--- src/rtl/hazard_ctrl_if.sv ---
// Bundle between the datapath and the hazard unit: decoded register fields and
// control bits in, pipeline stall/flush and forwarding selects out.
interface hazard_ctrl_if;
    logic [4:0] rs1D, rs2D;
    logic [4:0] rs1E, rs2E;
    logic [4:0] rdE, rdM, rdW;
    logic       memReadE;
    logic       regWriteM, regWriteW;
    logic       pcSrcE;
    logic       mulDivE;
    logic       memReqM, memReadyM;

    logic       stallF, stallD, stallE, stallM;
    logic       flushD, flushE, flushM;
    logic [1:0] forwardAE, forwardBE;
    logic       mdBusy;
    logic       memErr;

    // Datapath side.
    modport master (
        output rs1D, rs2D, rs1E, rs2E, rdE, rdM, rdW,
               memReadE, regWriteM, regWriteW, pcSrcE, mulDivE, memReqM, memReadyM,
        input  stallF, stallD, stallE, stallM, flushD, flushE, flushM,
               forwardAE, forwardBE, mdBusy, memErr
    );

    // Hazard unit side.
    modport slave (
        input  rs1D, rs2D, rs1E, rs2E, rdE, rdM, rdW,
               memReadE, regWriteM, regWriteW, pcSrcE, mulDivE, memReqM, memReadyM,
        output stallF, stallD, stallE, stallM, flushD, flushE, flushM,
               forwardAE, forwardBE, mdBusy, memErr
    );
endinterface

--- src/rtl/hazard_ctrl.sv ---
// Pipeline hazard unit: EX forwarding selects, load-use / branch / mul-div / dmem-wait
// stall and flush controls, plus a sticky watchdog on long data-memory waits.
module hazard_ctrl #(
    parameter int unsigned MD_LATENCY  = 4,
    parameter int unsigned MEM_TIMEOUT = 64
) (
    input  logic         clk,
    input  logic         rst_n,
    hazard_ctrl_if.slave hz
);

    typedef enum logic {
        IDLE    = 1'b0,
        MD_BUSY = 1'b1
    } md_state_e;

    localparam int unsigned    WAIT_W   = $clog2(MEM_TIMEOUT);
    localparam logic [3:0]     MD_INIT  = 4'((MD_LATENCY >= 2) ? MD_LATENCY - 2 : 0);
    localparam logic [WAIT_W-1:0] WAIT_MAX = WAIT_W'(MEM_TIMEOUT - 1);

    md_state_e         state_q, state_d;
    logic [3:0]        md_cnt_q, md_cnt_d;
    logic [WAIT_W-1:0] wait_cnt_q, wait_cnt_d;
    logic              mem_err_q, mem_err_d;

    logic       mem_stall, lw_stall, md_stall;
    logic       stall_f, stall_d, stall_e, stall_m;
    logic       flush_d, flush_e, flush_m;
    logic [1:0] fwd_a, fwd_b;

    // MEM-stage result is younger than WB, so it takes precedence.
    function automatic logic [1:0] fwd_sel(input logic [4:0] rs);
        if (hz.regWriteM && hz.rdM != 5'd0 && hz.rdM == rs)
            return 2'b10;
        else if (hz.regWriteW && hz.rdW != 5'd0 && hz.rdW == rs)
            return 2'b01;
        else
            return 2'b00;
    endfunction

    assign mem_stall = hz.memReqM & ~hz.memReadyM;
    assign lw_stall  = hz.memReadE & (hz.rdE != 5'd0) &
                       ((hz.rdE == hz.rs1D) | (hz.rdE == hz.rs2D));
    assign fwd_a     = fwd_sel(hz.rs1E);
    assign fwd_b     = fwd_sel(hz.rs2E);

    // NOTE: every signal written here gets a default first, so no path leaves it unassigned
    // and no latch is inferred.
    always_comb begin
        state_d  = state_q;
        md_cnt_d = md_cnt_q;
        md_stall = 1'b0;
        unique case (state_q)
            IDLE: begin
                if (hz.mulDivE && (MD_LATENCY > 1)) begin
                    md_stall = 1'b1;
                    if (!mem_stall) begin
                        state_d  = MD_BUSY;
                        md_cnt_d = MD_INIT;
                    end
                end
            end
            MD_BUSY: begin
                if (md_cnt_q != 4'd0) begin
                    md_stall = 1'b1;
                    if (!mem_stall) md_cnt_d = md_cnt_q - 4'd1;
                end else if (!mem_stall) begin
                    state_d = IDLE;
                end
            end
            default: state_d = IDLE;
        endcase
    end

    // Counter saturates at the threshold; the error flag is sticky until reset.
    always_comb begin
        wait_cnt_d = '0;
        mem_err_d  = mem_err_q;
        if (mem_stall) begin
            wait_cnt_d = (wait_cnt_q == WAIT_MAX) ? wait_cnt_q : wait_cnt_q + 1'b1;
            if (wait_cnt_q == WAIT_MAX) mem_err_d = 1'b1;
        end
    end

    always_comb begin
        stall_f = 1'b0;
        stall_d = 1'b0;
        stall_e = 1'b0;
        stall_m = 1'b0;
        flush_d = 1'b0;
        flush_e = 1'b0;
        flush_m = 1'b0;
        if (mem_stall) begin
            stall_f = 1'b1;
            stall_d = 1'b1;
            stall_e = 1'b1;
            stall_m = 1'b1;
        end else if (md_stall) begin
            stall_f = 1'b1;
            stall_d = 1'b1;
            stall_e = 1'b1;
            flush_m = 1'b1;
        end else if (hz.pcSrcE) begin
            // Redirect beats load-use: the PC must load the branch target.
            flush_d = 1'b1;
            flush_e = 1'b1;
        end else if (lw_stall) begin
            stall_f = 1'b1;
            stall_d = 1'b1;
            flush_e = 1'b1;
        end
    end

    // NOTE: sequential state uses non-blocking assignments so every flop samples
    // pre-edge values regardless of statement order.
    always_ff @(posedge clk or negedge rst_n) begin
        if (!rst_n) begin
            state_q    <= IDLE;
            md_cnt_q   <= 4'd0;
            wait_cnt_q <= '0;
            mem_err_q  <= 1'b0;
        end else begin
            state_q    <= state_d;
            md_cnt_q   <= md_cnt_d;
            wait_cnt_q <= wait_cnt_d;
            mem_err_q  <= mem_err_d;
        end
    end

    // Combinational controls are gated so every output reads 0 while reset is held.
    assign hz.stallF    = rst_n & stall_f;
    assign hz.stallD    = rst_n & stall_d;
    assign hz.stallE    = rst_n & stall_e;
    assign hz.stallM    = rst_n & stall_m;
    assign hz.flushD    = rst_n & flush_d;
    assign hz.flushE    = rst_n & flush_e;
    assign hz.flushM    = rst_n & flush_m;
    assign hz.forwardAE = rst_n ? fwd_a : 2'b00;
    assign hz.forwardBE = rst_n ? fwd_b : 2'b00;
    assign hz.mdBusy    = rst_n & (state_q == MD_BUSY);
    assign hz.memErr    = rst_n & mem_err_q;

endmodule

--- src/flat_wrapper.sv ---
// flat-port wrapper written by rule: the top's interface ports become plain ports
module hazard_ctrl_flat 
#(
    parameter int unsigned MD_LATENCY  = 4,
    parameter int unsigned MEM_TIMEOUT = 64
)
  (clk, rst_n, hz_rs1D, hz_rs2D, hz_rs1E, hz_rs2E, hz_rdE, hz_rdM, hz_rdW, hz_memReadE, hz_regWriteM, hz_regWriteW, hz_pcSrcE, hz_mulDivE, hz_memReqM, hz_memReadyM, hz_stallF, hz_stallD, hz_stallE, hz_stallM, hz_flushD, hz_flushE, hz_flushM, hz_forwardAE, hz_forwardBE, hz_mdBusy, hz_memErr);
  hazard_ctrl_if hz_i ();
  input  logic clk;
  input  logic rst_n;
  input wire logic [$bits(hz_i.rs1D)-1:0] hz_rs1D;
  input wire logic [$bits(hz_i.rs2D)-1:0] hz_rs2D;
  input wire logic [$bits(hz_i.rs1E)-1:0] hz_rs1E;
  input wire logic [$bits(hz_i.rs2E)-1:0] hz_rs2E;
  input wire logic [$bits(hz_i.rdE)-1:0] hz_rdE;
  input wire logic [$bits(hz_i.rdM)-1:0] hz_rdM;
  input wire logic [$bits(hz_i.rdW)-1:0] hz_rdW;
  input wire logic [$bits(hz_i.memReadE)-1:0] hz_memReadE;
  input wire logic [$bits(hz_i.regWriteM)-1:0] hz_regWriteM;
  input wire logic [$bits(hz_i.regWriteW)-1:0] hz_regWriteW;
  input wire logic [$bits(hz_i.pcSrcE)-1:0] hz_pcSrcE;
  input wire logic [$bits(hz_i.mulDivE)-1:0] hz_mulDivE;
  input wire logic [$bits(hz_i.memReqM)-1:0] hz_memReqM;
  input wire logic [$bits(hz_i.memReadyM)-1:0] hz_memReadyM;
  output wire logic [$bits(hz_i.stallF)-1:0] hz_stallF;
  output wire logic [$bits(hz_i.stallD)-1:0] hz_stallD;
  output wire logic [$bits(hz_i.stallE)-1:0] hz_stallE;
  output wire logic [$bits(hz_i.stallM)-1:0] hz_stallM;
  output wire logic [$bits(hz_i.flushD)-1:0] hz_flushD;
  output wire logic [$bits(hz_i.flushE)-1:0] hz_flushE;
  output wire logic [$bits(hz_i.flushM)-1:0] hz_flushM;
  output wire logic [$bits(hz_i.forwardAE)-1:0] hz_forwardAE;
  output wire logic [$bits(hz_i.forwardBE)-1:0] hz_forwardBE;
  output wire logic [$bits(hz_i.mdBusy)-1:0] hz_mdBusy;
  output wire logic [$bits(hz_i.memErr)-1:0] hz_memErr;
  assign hz_i.rs1D = hz_rs1D;
  assign hz_i.rs2D = hz_rs2D;
  assign hz_i.rs1E = hz_rs1E;
  assign hz_i.rs2E = hz_rs2E;
  assign hz_i.rdE = hz_rdE;
  assign hz_i.rdM = hz_rdM;
  assign hz_i.rdW = hz_rdW;
  assign hz_i.memReadE = hz_memReadE;
  assign hz_i.regWriteM = hz_regWriteM;
  assign hz_i.regWriteW = hz_regWriteW;
  assign hz_i.pcSrcE = hz_pcSrcE;
  assign hz_i.mulDivE = hz_mulDivE;
  assign hz_i.memReqM = hz_memReqM;
  assign hz_i.memReadyM = hz_memReadyM;
  assign hz_stallF = hz_i.stallF;
  assign hz_stallD = hz_i.stallD;
  assign hz_stallE = hz_i.stallE;
  assign hz_stallM = hz_i.stallM;
  assign hz_flushD = hz_i.flushD;
  assign hz_flushE = hz_i.flushE;
  assign hz_flushM = hz_i.flushM;
  assign hz_forwardAE = hz_i.forwardAE;
  assign hz_forwardBE = hz_i.forwardBE;
  assign hz_mdBusy = hz_i.mdBusy;
  assign hz_memErr = hz_i.memErr;
  hazard_ctrl #(.MD_LATENCY(MD_LATENCY), .MEM_TIMEOUT(MEM_TIMEOUT)) u_core (.clk(clk), .rst_n(rst_n), .hz(hz_i));
endmodule
--- config.mk ---
export PLATFORM = asap7
export DESIGN_NAME = hazard_ctrl_flat
export DESIGN_NICKNAME = d
export VERILOG_FILES = /design/src/rtl/hazard_ctrl_if.sv /design/src/rtl/hazard_ctrl.sv /design/src/flat_wrapper.sv
export SDC_FILE = /design/constraint.sdc
export NUM_CORES = 1
export LEC_CHECK = 0
export ABC_AREA = 1
export BUFFER_PORTS_ARGS = -buffer_cell BUFx2_ASAP7_75t_R
export CAP_MARGIN = 0
export CELL_PAD_IN_SITES_DETAIL_PLACEMENT = 2
export CELL_PAD_IN_SITES_GLOBAL_PLACEMENT = 2
export CORE_MARGIN = 1.2
export CORE_UTILIZATION = 33
export CORNER = BC
export DETAILED_ROUTE_END_ITERATION = 16
export PLACE_DENSITY_LB_ADDON = 0.1
export SLEW_MARGIN = 5
export SYNTH_ARGS = -nofsm -noshare
export SYNTH_HDL_FRONTEND = slang
export SYNTH_SLANG_ARGS = --single-unit
export TNS_END_PERCENT = 10
--- constraint.sdc ---
# times in ps, capacitances in fF
create_clock -name clk -period 230 [get_ports clk]
set_clock_uncertainty 10 [all_clocks]
set_input_delay 11.5 -clock clk [delete_from_list [all_inputs] [get_ports clk]]
set_output_delay 11.5 -clock clk [all_outputs]
set_load 10 [all_outputs]
# Word-level counts from Yosys, hierarchy flattened
# Cells that the tools add are included.
# Widths: inputs -> output; s select.
[totals]
latchBits = 0
memories = 0
mem_bits_rw = 0
reg_bits = 12
output_inout_bits = 13
elab_cells = 78
romBits = 0
[classes]
n_reduce_logical = 12
addsub = 2
n_mul = 0
div = 0
n_mux = 34
n_eq_ne = 12
bitwise_logic = 14
magnitude_cmp = 0
n_shift = 0
[ops]
columns = ["operator", "count"]
rows = [
  ["$eq 5x5->1", 6],
  ["$mux 1", 21],
  ["$mux 4", 4],
  ["$reduce_bool 5->1", 3],
  ["$mux 6", 2],
  ["$and 1x1->1", 11],
  ["$ne 2x2->1 const B", 5],
  ["$mux 2", 4],
  ["$pmux 4 s2", 1],
  ["$add 6x1->6 const B", 1],
  ["$eq 6x6->1 const B", 1],
  ["$logic_and 1x1->1", 6],
  ["$pmux 1 s2", 2],
  ["$reduce_and 4->1", 1],
  ["$reduce_bool 4->1", 1],
  ["$sub 4x1->4 const B", 1],
  ["$not 1->1", 2],
  ["$reduce_and 2->1", 1],
  ["$or 1x1->1", 1],
]

# Logic depth before layout (Yosys ltp)
# Gate-level depths: netlist (run 1).
[depth]
depth_word = 8
depth_mapped = 7
depth_no_buf = 7

# Worst setup path after synthesis (run 1)
# Ideal clock, no wire load.
[synth_path]
kind = "register to output"
from = "register u_core.md_cnt_q[0]"
to = "output port hz_stallF"
t_arrival_ps = 190.0
path_stages_with_launch = 7
t_required_ps = 208.5
slack_ps = 18.5
cell_sequence = "DFFASRHQNx1 -> AND3x1 -> AOI21x1 -> INVx1 -> AO21x1 -> OAI21x1 -> BUFx2"
[synth_via]
elab_chain_len = 6
[synth_rtl]
columns = ["element", "line", "source"]
rows = [
  ["from (decl)", "hazard_ctrl.sv:22", "logic [3:0] md_cnt_q, md_cnt_d;"],
  ["from (signal assigned)", "hazard_ctrl.sv:124", "md_cnt_q <= md_cnt_d;"],
  ["$reduce_bool 4->1", "hazard_ctrl.sv:64", "if (md_cnt_q != 4'd0) begin"],
  ["$mux 1", "hazard_ctrl.sv:64", ""],
  ["$pmux 1 s2", "hazard_ctrl.sv:53", "unique case (state_q)"],
  ["$mux 1 (2 in series)", "--", ""],
  ["$and 1x1->1", "--", ""],
  ["to (decl)", "flat_wrapper.sv:25", "output wire logic [$bits(hz_i.stallF)-1:0] hz_stallF;"],
]
# No other way between the ends.

# Worst setup path in the final report (run 1)
[layout_path]
from = "register u_core.state_q"
to = "output port hz_flushM"
[layout_via]
elab_chain_len = 5
[layout_rtl]
columns = ["element", "line", "source"]
rows = [
  ["from (decl)", "hazard_ctrl.sv:21", "md_state_e state_q, state_d;"],
  ["from (signal assigned)", "hazard_ctrl.sv:123", "state_q <= state_d;"],
  ["$not 1->1", "hazard_ctrl.sv:53", ""],
  ["$pmux 1 s2 *", "hazard_ctrl.sv:53", ""],
  ["$mux 1 *", "hazard_ctrl.sv:98", "end else if (md_stall) begin"],
  ["$mux 1 *", "hazard_ctrl.sv:93", "if (mem_stall) begin"],
  ["$and 1x1->1 *", "hazard_ctrl.sv:137", "assign hz.flushM = rst_n & flush_m;"],
  ["to (decl)", "flat_wrapper.sv:31", "output wire logic [$bits(hz_i.flushM)-1:0] hz_flushM;"],
]
# Every way passes the cells marked *; elsewhere a longest branch is shown, timed or not.

==> results of run 1 <==
## stage by stage
| step | TNS, ps | utilization (%) | std cells |
|---|---|---|---|
| CTS | 0 | 46.44 | 270 |
| floorplan | 0 | - | 155 |
| global placement | 0 | 45.64 | 264 |
| finish | 0 | 46.76 | 272 |
| global route | -1.209 | 46.76 | 272 |
| detailed placement | 0 | 45.64 | 264 |
## power by group
part | switching [mW] | total (mW) | internal (mW)
registers | 0.0156 | 0.0925 | 0.0769
logic | 0.168 | 0.285 | 0.116
clock network | 0.0238 | 0.0414 | 0.0176
## area by class of cell
| class | count | share of cell area [%] |
|---|---|---|
| flip-flops and latches | 12 | 17.78 |
| repair buffers | 62 | 17.83 |
| multi-input cells | 112 | 52.14 |
| well taps | 54 | 6.154 |
| tie cells | 12 | 2.051 |
| clock buffers | 3 | 0.8547 |
| inverters | 17 | 3.191 |
## what timing repair did
item	CTS	global route
gates resized for setup	0	0
setup buffers	0	2
endpoints found under the setup margin	0	3
hold buffers	3	0
hold endpoints to repair	12	0
## layout by cell type (no fill, tap or decap), types with 4 or more instances in the layout
master / n
AND2x2: 6
AND3x1: 8
AOI21x1: 9
BUFx2: 62
DFFASRHQNx1: 12
INVx1: 15
NAND2x1: 13
NAND3x1: 4
NOR2x1: 14
OA21x2: 6
OAI21x1: 7
TIEHIx1: 12
XNOR2x2: 25
XOR2x2: 7
## worst max path at each step
| stage | slack, ps | cells past startpoint | to |
|---|---|---|---|
| floorplan | 19 | 6 | hz_stallF |
| detailed placement | 36 | 6 | hz_stallF |
| CTS | 2 | 6 | hz_stallF |
| finish | 7 | 5 | hz_flushM |
| global placement | 41 | 6 | hz_stallD |
| global route | -1 | 5 | hz_flushM |
## worst max-delay path: cells and delay by family (launching register included)
family / cells / cell delay [ps]
buf+inv: 1 / 27
simple gates: 3 / 51
flops: 1 / 59
compound gates: 1 / 32
## sequential cells by signal, summed over array words and instances, names as in the netlist
| name | cells |
|---|---|
| u_core.wait_cnt_q | 6 |
| u_core.mem_err_q | 1 |
| u_core.md_cnt_q | 4 |
| u_core.state_q | 1 |
## per-layer routing
| layer | vias up | GRT usage [%] | wire length, microns |
|---|---|---|---|
| M3 | 77 | 12.32 | 224 |
| M6 | 0 | 0 | 0 |
| M1 | 594 | - | - |
| M4 | 32 | 2.737 | 42 |
| M5 | 0 | 2.970 | 34 |
| M2 | 734 | 8.807 | 134 |
| M7 | - | 0 | 0 |
## cells by family after synthesis
logic type	share of synthesized area, %
other	0.2315
and+or+nand+nor	29.40
AOI/OAI and AO/OA	14.04
buffers and inverters	5.093
xor gates and xnor gates	27.16
DFF	24.07
==> results.md, run 1 <==
* Synth cell types at 23
* Final period utilization at 96.97%
* Register-to-register setup slack at 54 ps
* H-tree Lvls at 1
* Seq cells post-synth at 12
* Pre-CTS WS at 36.29 ps
* Register area at 4.549 sq um
* First-pass GRT wire length at 715 microns
* Crit-path slowest cell: DFFASRHQNx1
* FF-to-FF path depth at 5
* Worst Hold Class: in2reg
* Wire length per cell at 1.599 microns
* Sequential share of the synthesized area at 24.07%
* Final wirelength at 435 microns
* DR vias/cell at 5.283
* Die ar. at 99.34 sq um
* Post-synth top area share at 24.07%
* Hold Path Depth at 3
* Most used DFF post-synth: DFFASRHQNx1
* Syn avg cell area at 0.1312 sq um
* Sink Count at 12
* Die Span Y at 9.967 microns
* Hold endpoint: u_core.wait_cnt_q[0]
* Die X at 9.967 microns
* Finish-stage setup viols at 0
* Worst-path clk slew at 15 ps
* Worst-Margin Slew at 58.02 ps
* Fin. max-slew vios at 0
* Remaining antenna violation count at 0
* Lkg Pwr at 14.97 nW
* Top-count cell post-synth: XNOR2x2
* CTS root buffer: BUFx2
* Required @ worst endpoint at 209 ps
* Vias in the first global route at 1606
* Largest net degree at the start of global routing at 11
* Final worst slack at 6.969 ps
* Fin. Hold Viols at 0
* I/O pins at 57
* Cell Pwr Density at 16360 nW/um^2
* Status: finished clean
* Maximum clock path buffer count at 2
* Worst skew pair latency at 29 ps
* Crit Path Max Fanout at 7
* Tmin final at 223.0 ps
* # rows at 27
* HP Start: hz_memReqM
* Initial core utilization at 34.53%
* Post-synth ARST share at 100.0%
* Critical Path AT at 202 ps
* Global-route usage over all layers at 5.530%
* Core outline area at 54.72 sq um
* Final instance area at 25.59 sq um
* Routability Congestion at 0.5160
* Synth Instances at 144
* Port Buffer Count at 56
* Max VDD drop at 2765 uV
* Synthesis-to-layout area growth at 35.41%
* CP Launch Type: flip-flop
* DP Area at 24.98 sq um
* DRC at 0
* RSZ-0062 raised after global routing: yes
* F_max at 4484 MHz
* Multi-input logic area at 13.34 sq um
* Drt first pass iters at 1
* TritonCTS clock tree: done
* N_diodes at 0
* Final hold slack at 0.8070 ps
* Synth top cells by count: 25 x XNOR2x2, 15 x INVx1, 14 x NOR2x1
* NumNets Final at 264
* Critical setup path kind: reg2out
* Slew headroom at 81.87%
* Max-cap violations at 0
* Detailed-route via count at 1437
* Setup crit end kind: output pin
* Count of yosys warnings during synthesis at 1
* Worst r2r dst: u_core.md_cnt_q[2]
* Cell Area, Synth at 18.90 sq um
* Global route overflow at 0
* Synth area leaders: DFFASRHQNx1 24%, XNOR2x2 21%, NOR2x1 6.5%
* Starting DRT DRC Count at 0
* Yosys top cell by area: DFFASRHQNx1
* R2R Path Start: u_core.state_q
* Share of layout cells above drive strength 1 at 52.75%
* Number of fill cells in the layout at 395
* Crit path launch: u_core.state_q
* Num CTS Buffers at 3
* CP peak stage delay at 59 ps
* Total power at 0.4187 mW
* DP HPWL at 402.6 microns
* Worst path cell trace: NAND2x1, NOR2x2, AOI21x1, NOR2x1, BUFx2
Power figures use the tool's default switching activity.
==> inputs of run 2 (changes only) <==
ABC_CLOCK_PERIOD_IN_PS = 230   (was not set)
GPL_TIMING_DRIVEN = 0   (was not set)
==> results.md, run 2 (same netlist as run 1, synthesis figures left out) <==
* Layout Utilization at 47.56% (was 46.76%)
* Placed cells at 265 (was 264)
* Synthesis-to-layout area growth at 37.73% (was 35.41%)
* Family with the most delay on the worst path: buffers and inverters (was flip-flops)
* Crit-path slowest cell: DFFASRHQNx1 (unchanged)
* Max-cap violations at 0 (unchanged)
* Fin. Hold Viols at 0 (unchanged)
* N_diodes at 0 (unchanged)
* RSZ-0062 raised after global routing: no (was yes)
* Switching Fraction at 47.66% (was 49.65%)
* Share of layout cells above drive strength 1 at 54.50% (was 52.75%)
* Most frequent cells in the layout: 64 x BUFx2, 25 x XNOR2x2, 14 x NOR2x1, 14 x INVx1, 13 x NAND2x1 (was 62 x BUFx2, 25 x XNOR2x2, 15 x INVx1, 14 x NOR2x1, 13 x NAND2x1)
* Fin. max-slew vios at 0 (unchanged)
* Final wirelength at 468 microns (was 435 microns)
* Finish-stage setup viols at 0 (unchanged)
* Final period utilization at 95.41% (was 96.97%)
* First-pass GRT wire length at 756 microns (was 715 microns)
* Global route overflow at 0 (unchanged)
* Comb pwr share at 66.9% (was 68.0%)
* Largest net degree at the start of global routing at 13 (was 11)
* Pre-CTS WS at 22.91 ps (was 36.29 ps)
* Detailed-route via count at 1492 (was 1437)
* Critical setup path kind: reg2out (unchanged)
* Max VDD drop at 2388 uV (was 2765 uV)
* Slew headroom at 80.97% (was 81.87%)
* Required @ worst endpoint at 209 ps (about the same)
* Lkg Pwr at 15.31 nW (was 14.97 nW)
* Worst Hold Class: in2reg (unchanged)
* Routability Congestion at 0.5464 (was 0.5160)
* Setup crit end kind: output pin (unchanged)
* DP HPWL at 422.2 microns (was 402.6 microns)
* Final instance area at 26.03 sq um (was 25.59 sq um)
* H-tree Lvls at 1 (unchanged)
* Worst skew pair latency at 31 ps (was 29 ps)
* CTS root buffer: BUFx2 (unchanged)
* Hold Path Depth at 4 (was 3)
* Drt first pass iters at 2 (was 1)
* Vias in the first global route at 1686 (was 1606)
* Multi-input logic area at 13.36 sq um (was 13.34 sq um)
* Maximum clock path buffer count at 2 (unchanged)
* Number of fill cells in the layout at 391 (was 395)
* FF-to-FF path depth at 5 (unchanged)
* Clk pwr share at 14.1% (was 9.9%)
* Remaining antenna violation count at 0 (unchanged)
* TNS Setup at 0 ps (unchanged)
* Die X at 9.967 microns (unchanged)
* Seq pwr share at 19.0% (was 22.1%)
* Global-route usage over all layers at 5.923% (was 5.530%)
* HP Start: hz_memReadyM (was hz_memReqM)
* Biggest register: u_core.wait_cnt_q (unchanged)
* F_max at 4557 MHz (was 4484 MHz)
* Final worst slack at 10.56 ps (was 6.969 ps)
* Worst path cell trace: AND3x2, AOI21x1, INVx2, AO21x1, OAI21x1, BUFx2, BUFx3 (was NAND2x1, NOR2x2, AOI21x1, NOR2x1, BUFx2)
* CP peak stage delay at 45 ps (was 59 ps)
* # rows at 27 (unchanged)
* Number of flip-flops in the largest register at 6 (unchanged)
* Num CTS Buffers at 3 (unchanged)
* Final hold slack at 0.8539 ps (was 0.8070 ps)
* DR vias/cell at 5.406 (was 5.283)
* Crit path launch: u_core.md_cnt_q[1] (was u_core.state_q)
* Worst-path clk slew at 18 ps (was 15 ps)
* DP Area at 25.03 sq um (was 24.98 sq um)
* Register area at 4.549 sq um (unchanged)
* I/O pins at 57 (unchanged)
* Worst-Margin Slew at 60.90 ps (was 58.02 ps)
* CP Launch Type: flip-flop (unchanged)
* Port Buffer Count at 56 (unchanged)
* Initial core utilization at 34.53% (unchanged)
* Most common cell after layout, fill and taps aside: BUFx2 (unchanged)
* NetSw at 0.2176 mW (was 0.2079 mW)
* Die ar. at 99.34 sq um (unchanged)
* Register-to-register setup slack at 61 ps (was 54 ps)
* TritonCTS clock tree: done (unchanged)
* Wire length per cell at 1.696 microns (was 1.599 microns)
* Sink Count at 12 (unchanged)
* DRC at 0 (unchanged)
* Worst r2r dst: u_core.wait_cnt_q[0] (was u_core.md_cnt_q[2])
* Cell Pwr Density at 17550 nW/um^2 (was 16360 nW/um^2)
* NumNets Final at 267 (was 264)
* Status: finished clean (unchanged)
* Core outline area at 54.72 sq um (unchanged)
* Final cell count without fillers at 276 (was 272)
* Starting DRT DRC Count at 13 (was 0)
* Buffers and inverters on the worst path at 3 (was 1)
* Tmin final at 219.4 ps (was 223.0 ps)
* Die Span Y at 9.967 microns (unchanged)
* Top Registers: u_core.wait_cnt_q x6, u_core.md_cnt_q x4 (unchanged)
* P_int at 0.2390 mW (was 0.2108 mW)
* Crit Path Max Fanout at 3 (was 7)
* Hold endpoint: u_core.wait_cnt_q[1] (was u_core.wait_cnt_q[0])
* R2R Path Start: u_core.wait_cnt_q[0] (was u_core.state_q)
* Total power at 0.4566 mW (was 0.4187 mW)
* Critical Path AT at 198 ps (was 202 ps)
[run 2: cell types whose count changed in the layout (fill, tap and decap cells not counted)]
cell / delta
BUFx8: +1
INVx2: +1
AND3x2: +1
AND3x1: -1
BUFx2: +2
BUFx3: +1
INVx1: -1
[run 2: worst max path at each step]
| stage | to | slack, ps | cells past startpoint |
|---|---|---|---|
| 6_report | hz_stallF | 11 | 7 |
| 4_1_cts | hz_stallF | 1 | 6 |
| 2_1_floorplan | hz_stallF | 19 | 6 |
| 3_5_place_dp | hz_stallF | 23 | 7 |
| 3_3_place_gp | hz_stallF | 26 | 7 |
| 5_1_grt | hz_stallF | 3 | 7 |
[run 2: area by class of cell]
cell class / instances / area share [%]
inverter: 17 / 3.193
clock buffer: 4 / 1.513
buffer: 2 / 0.5602
tap: 54 / 6.050
sequential: 12 / 17.48
tie: 12 / 2.017
multi-input combinational: 112 / 51.32
timing repair buffer: 63 / 17.87
[run 2: worst register-to-register path, delay by kind of cell, from the launching register on]
kind            cells  stage delay (ps)
simple gates        4               81
flops               1               51
compound gates      1               14
[run 2: power groups by stage]
stage | Clock (mW) | Combinational (mW) | Sequential [mW]
6_report | 0.0646 | 0.305 | 0.0868
5_1_grt | 0.0681 | 0.317 | 0.0878
4_1_cts | 0.0655 | 0.297 | 0.0899
3_5_place_dp | 0 | 0.279 | 0.0959
3_3_place_gp | 0 | 0.273 | 0.0953
2_1_floorplan | 0 | 0.222 | 0.0936
[run 2: timing repair]
| action | in CTS | in global routing |
|---|---|---|
| setup buffers | 2 | 1 |
| hold endpoints to repair | 14 | 0 |
| setup endpoints to repair | 2 | 2 |
| gates resized for setup | 1 | 2 |
| hold buffers | 4 | 0 |
[run 2: per-layer routing]
metal	routed length, microns	GRT usage, %	vias up
M1	-	-	600
M2	148	9.594	777
M3	252	13.70	82
M4	30	1.838	33
M5	36	3.437	0
M6	0	0	0
M7	0	0	-
==> inputs of run 3 (changes only) <==
ABC_CLOCK_PERIOD_IN_PS = not set   (was 230)
BUFFER_PORTS_ARGS = -buffer_cell BUFx3_ASAP7_75t_R   (was -buffer_cell BUFx2_ASAP7_75t_R)
==> results.md, run 3 (same netlist as run 1, synthesis figures left out) <==
* DRC at 0 (unchanged)
* DP HPWL at 429.4 microns (was 422.2 microns)
* Lkg Pwr at 16.72 nW (was 15.31 nW)
* Critical Path AT at 202 ps (was 198 ps)
* N_diodes at 0 (unchanged)
* Num CTS Buffers at 3 (unchanged)
* Crit Path Max Fanout at 5 (was 3)
* Top Registers: u_core.wait_cnt_q x6, u_core.md_cnt_q x4 (unchanged)
* Critical setup path kind: reg2out (unchanged)
* Wire length per cell at 1.743 microns (was 1.696 microns)
* Routability Congestion at 0.5569 (was 0.5464)
* DP Area at 25.85 sq um (was 25.03 sq um)
* Pre-CTS WS at 27.69 ps (was 22.91 ps)
* Final worst slack at 6.237 ps (was 10.56 ps)
* Final wirelength at 488 microns (was 468 microns)
* Final instance area at 27.06 sq um (was 26.03 sq um)
* Status: finished clean (unchanged)
* TNS Setup at 0 ps (unchanged)
* Synthesis-to-layout area growth at 43.21% (was 37.73%)
* Worst skew pair latency at 30 ps (was 31 ps)
* # rows at 27 (unchanged)
* Worst-Margin Slew at 51.50 ps (was 60.90 ps)
* Port Buffer Count at 56 (unchanged)
* Finish-stage setup viols at 0 (unchanged)
* RSZ-0062 raised after global routing: yes (was no)
* Most frequent cells in the layout: 63 x BUFx3, 25 x XNOR2x2, 14 x NOR2x1, 14 x INVx1, 13 x NAND2x1 (was 64 x BUFx2, 25 x XNOR2x2, 14 x NOR2x1, 14 x INVx1, 13 x NAND2x1)
* Worst-path clk slew at 16 ps (was 18 ps)
* Cell Pwr Density at 17470 nW/um^2 (was 17550 nW/um^2)
* Max-cap violations at 0 (unchanged)
* Global route overflow at 0 (unchanged)
* M2 WL at 150 microns (was 148 microns)
* Drt first pass iters at 3 (was 2)
* Core outline area at 54.72 sq um (unchanged)
* Global-route usage over all layers at 6.125% (was 5.923%)
* Setup crit end kind: output pin (unchanged)
* Die Span Y at 9.967 microns (unchanged)
* Maximum clock path buffer count at 2 (unchanged)
* M4 layer wire length in the routed design at 35 microns (was 30 microns)
* TritonCTS clock tree: done (unchanged)
* Vias in the first global route at 1647 (was 1686)
* Biggest register: u_core.wait_cnt_q (unchanged)
* Remaining antenna violation count at 0 (unchanged)
* Tmin final at 223.8 ps (was 219.4 ps)
* Number of flip-flops in the largest register at 6 (unchanged)
* H-tree Lvls at 1 (unchanged)
* Die ar. at 99.34 sq um (unchanged)
* Starting DRT DRC Count at 1 (was 13)
* Required @ worst endpoint at 209 ps (about the same)
* Share of layout cells above drive strength 1 at 54.87% (was 54.50%)
* First-pass GRT wire length at 772 microns (was 756 microns)
* Die X at 9.967 microns (unchanged)
* Initial core utilization at 34.53% (unchanged)
* Placed cells at 265 (unchanged)
* Worst Hold Class: in2reg (unchanged)
* Max VDD drop at 2552 uV (was 2388 uV)
* CTS root buffer: BUFx2 (unchanged)
* Detailed-route via count at 1489 (was 1492)
* Final cell count without fillers at 280 (was 276)
* Slew headroom at 83.91% (was 80.97%)
* Sink Count at 12 (unchanged)
* CP Launch Type: flip-flop (unchanged)
* Final period utilization at 97.29% (was 95.41%)
* DR vias/cell at 5.318 (was 5.406)
* F_max at 4469 MHz (was 4557 MHz)
* Largest net degree at the start of global routing at 13 (unchanged)
* NumNets Final at 272 (was 267)
* Number of fill cells in the layout at 400 (was 391)
* I/O pins at 57 (unchanged)
* Fin. max-slew vios at 0 (unchanged)
* Most common cell after layout, fill and taps aside: BUFx3 (was BUFx2)
* Fin. Hold Viols at 0 (unchanged)
* WL M3 at 266 microns (was 252 microns)
[run 3: cell count changes in the layout (fill, tap and decap cells not counted)]
cell    previous run  this run
BUFx8              1         0
BUFx3              4        63
AND3x1             7         8
BUFx2             64        10
AND3x2             1         0
[run 3: path summary, 6_finish.rpt]
path                                        from                    to  slack, ps  cells after the start
worst max-delay path              u_core.state_q             hz_stallF          6                      6
worst min-delay path                hz_memReadyM  u_core.wait_cnt_q[1]          1                      4
worst max register to register    u_core.state_q    u_core.md_cnt_q[0]         49                      6
worst min register to register  u_core.mem_err_q      u_core.mem_err_q         29                      1
max in group asynchronous                  rst_n  u_core.wait_cnt_q[4]        190                      4
min in group asynchronous                  rst_n  u_core.wait_cnt_q[2]          9                      4
[run 3: final cells by class]
| cell class | instances | area (sq um) | area share [%] |
|---|---|---|---|
| buffer | 2 | 0.1458 | 0.5388 |
| clock buffer | 3 | 0.2187 | 0.8082 |
| inverter | 17 | 0.8311 | 3.071 |
| multi-input combinational | 112 | 13.34 | 49.30 |
| sequential | 12 | 4.549 | 16.81 |
| tap | 54 | 1.575 | 5.819 |
| tie | 12 | 0.5249 | 1.940 |
| timing repair buffer | 68 | 5.876 | 21.71 |
[run 3: stage by stage]
| stage | util [%] | power (mW) | hold slack [ps] |
|---|---|---|---|
| 2_1_floorplan | - | 0.3156 | -15.40 |
| 3_3_place_gp | 47.24 | 0.3803 | 6.025 |
| 3_5_place_dp | 47.24 | 0.3865 | 5.860 |
| 4_1_cts | 48.63 | 0.4415 | 0.2090 |
| 5_1_grt | 49.45 | 0.4902 | 0.6510 |
| 6_report | 49.45 | 0.4726 | 1.188 |
[run 3: critical path, cell delays in order (launching register included)]
cell	delay, ps
DFFASRHQNx1	60
NAND2x1	23
AND2x2	21
AO21x1	19
OAI21x1	11
BUFx2	15
BUFx3	20
[run 3: power breakdown]
group / switching, mW / internal [mW]
Combinational: 0.184 / 0.156
Sequential: 0.0138 / 0.0769
Clock: 0.0249 / 0.0176
Total: 0.222 / 0.250
[run 3: what timing repair did]
action / in CTS / in global routing
endpoints found under the hold margin: 18 / 0
resized for setup: 0 / 1
setup buffers: 2 / 5
hold buffers: 5 / 0
setup endpoints to repair: 1 / 2
[run 3: metal layers]
layer | up-vias | part of all wire [%] | track usage [%]
M1 | 609 | - | -
M2 | 759 | 31 | 9.711
M3 | 89 | 55 | 14.24
M4 | 32 | 7.2 | 2.165
M5 | 0 | 7.2 | 3.437
M6 | 0 | 0 | 0
M7 | - | 0 | 0
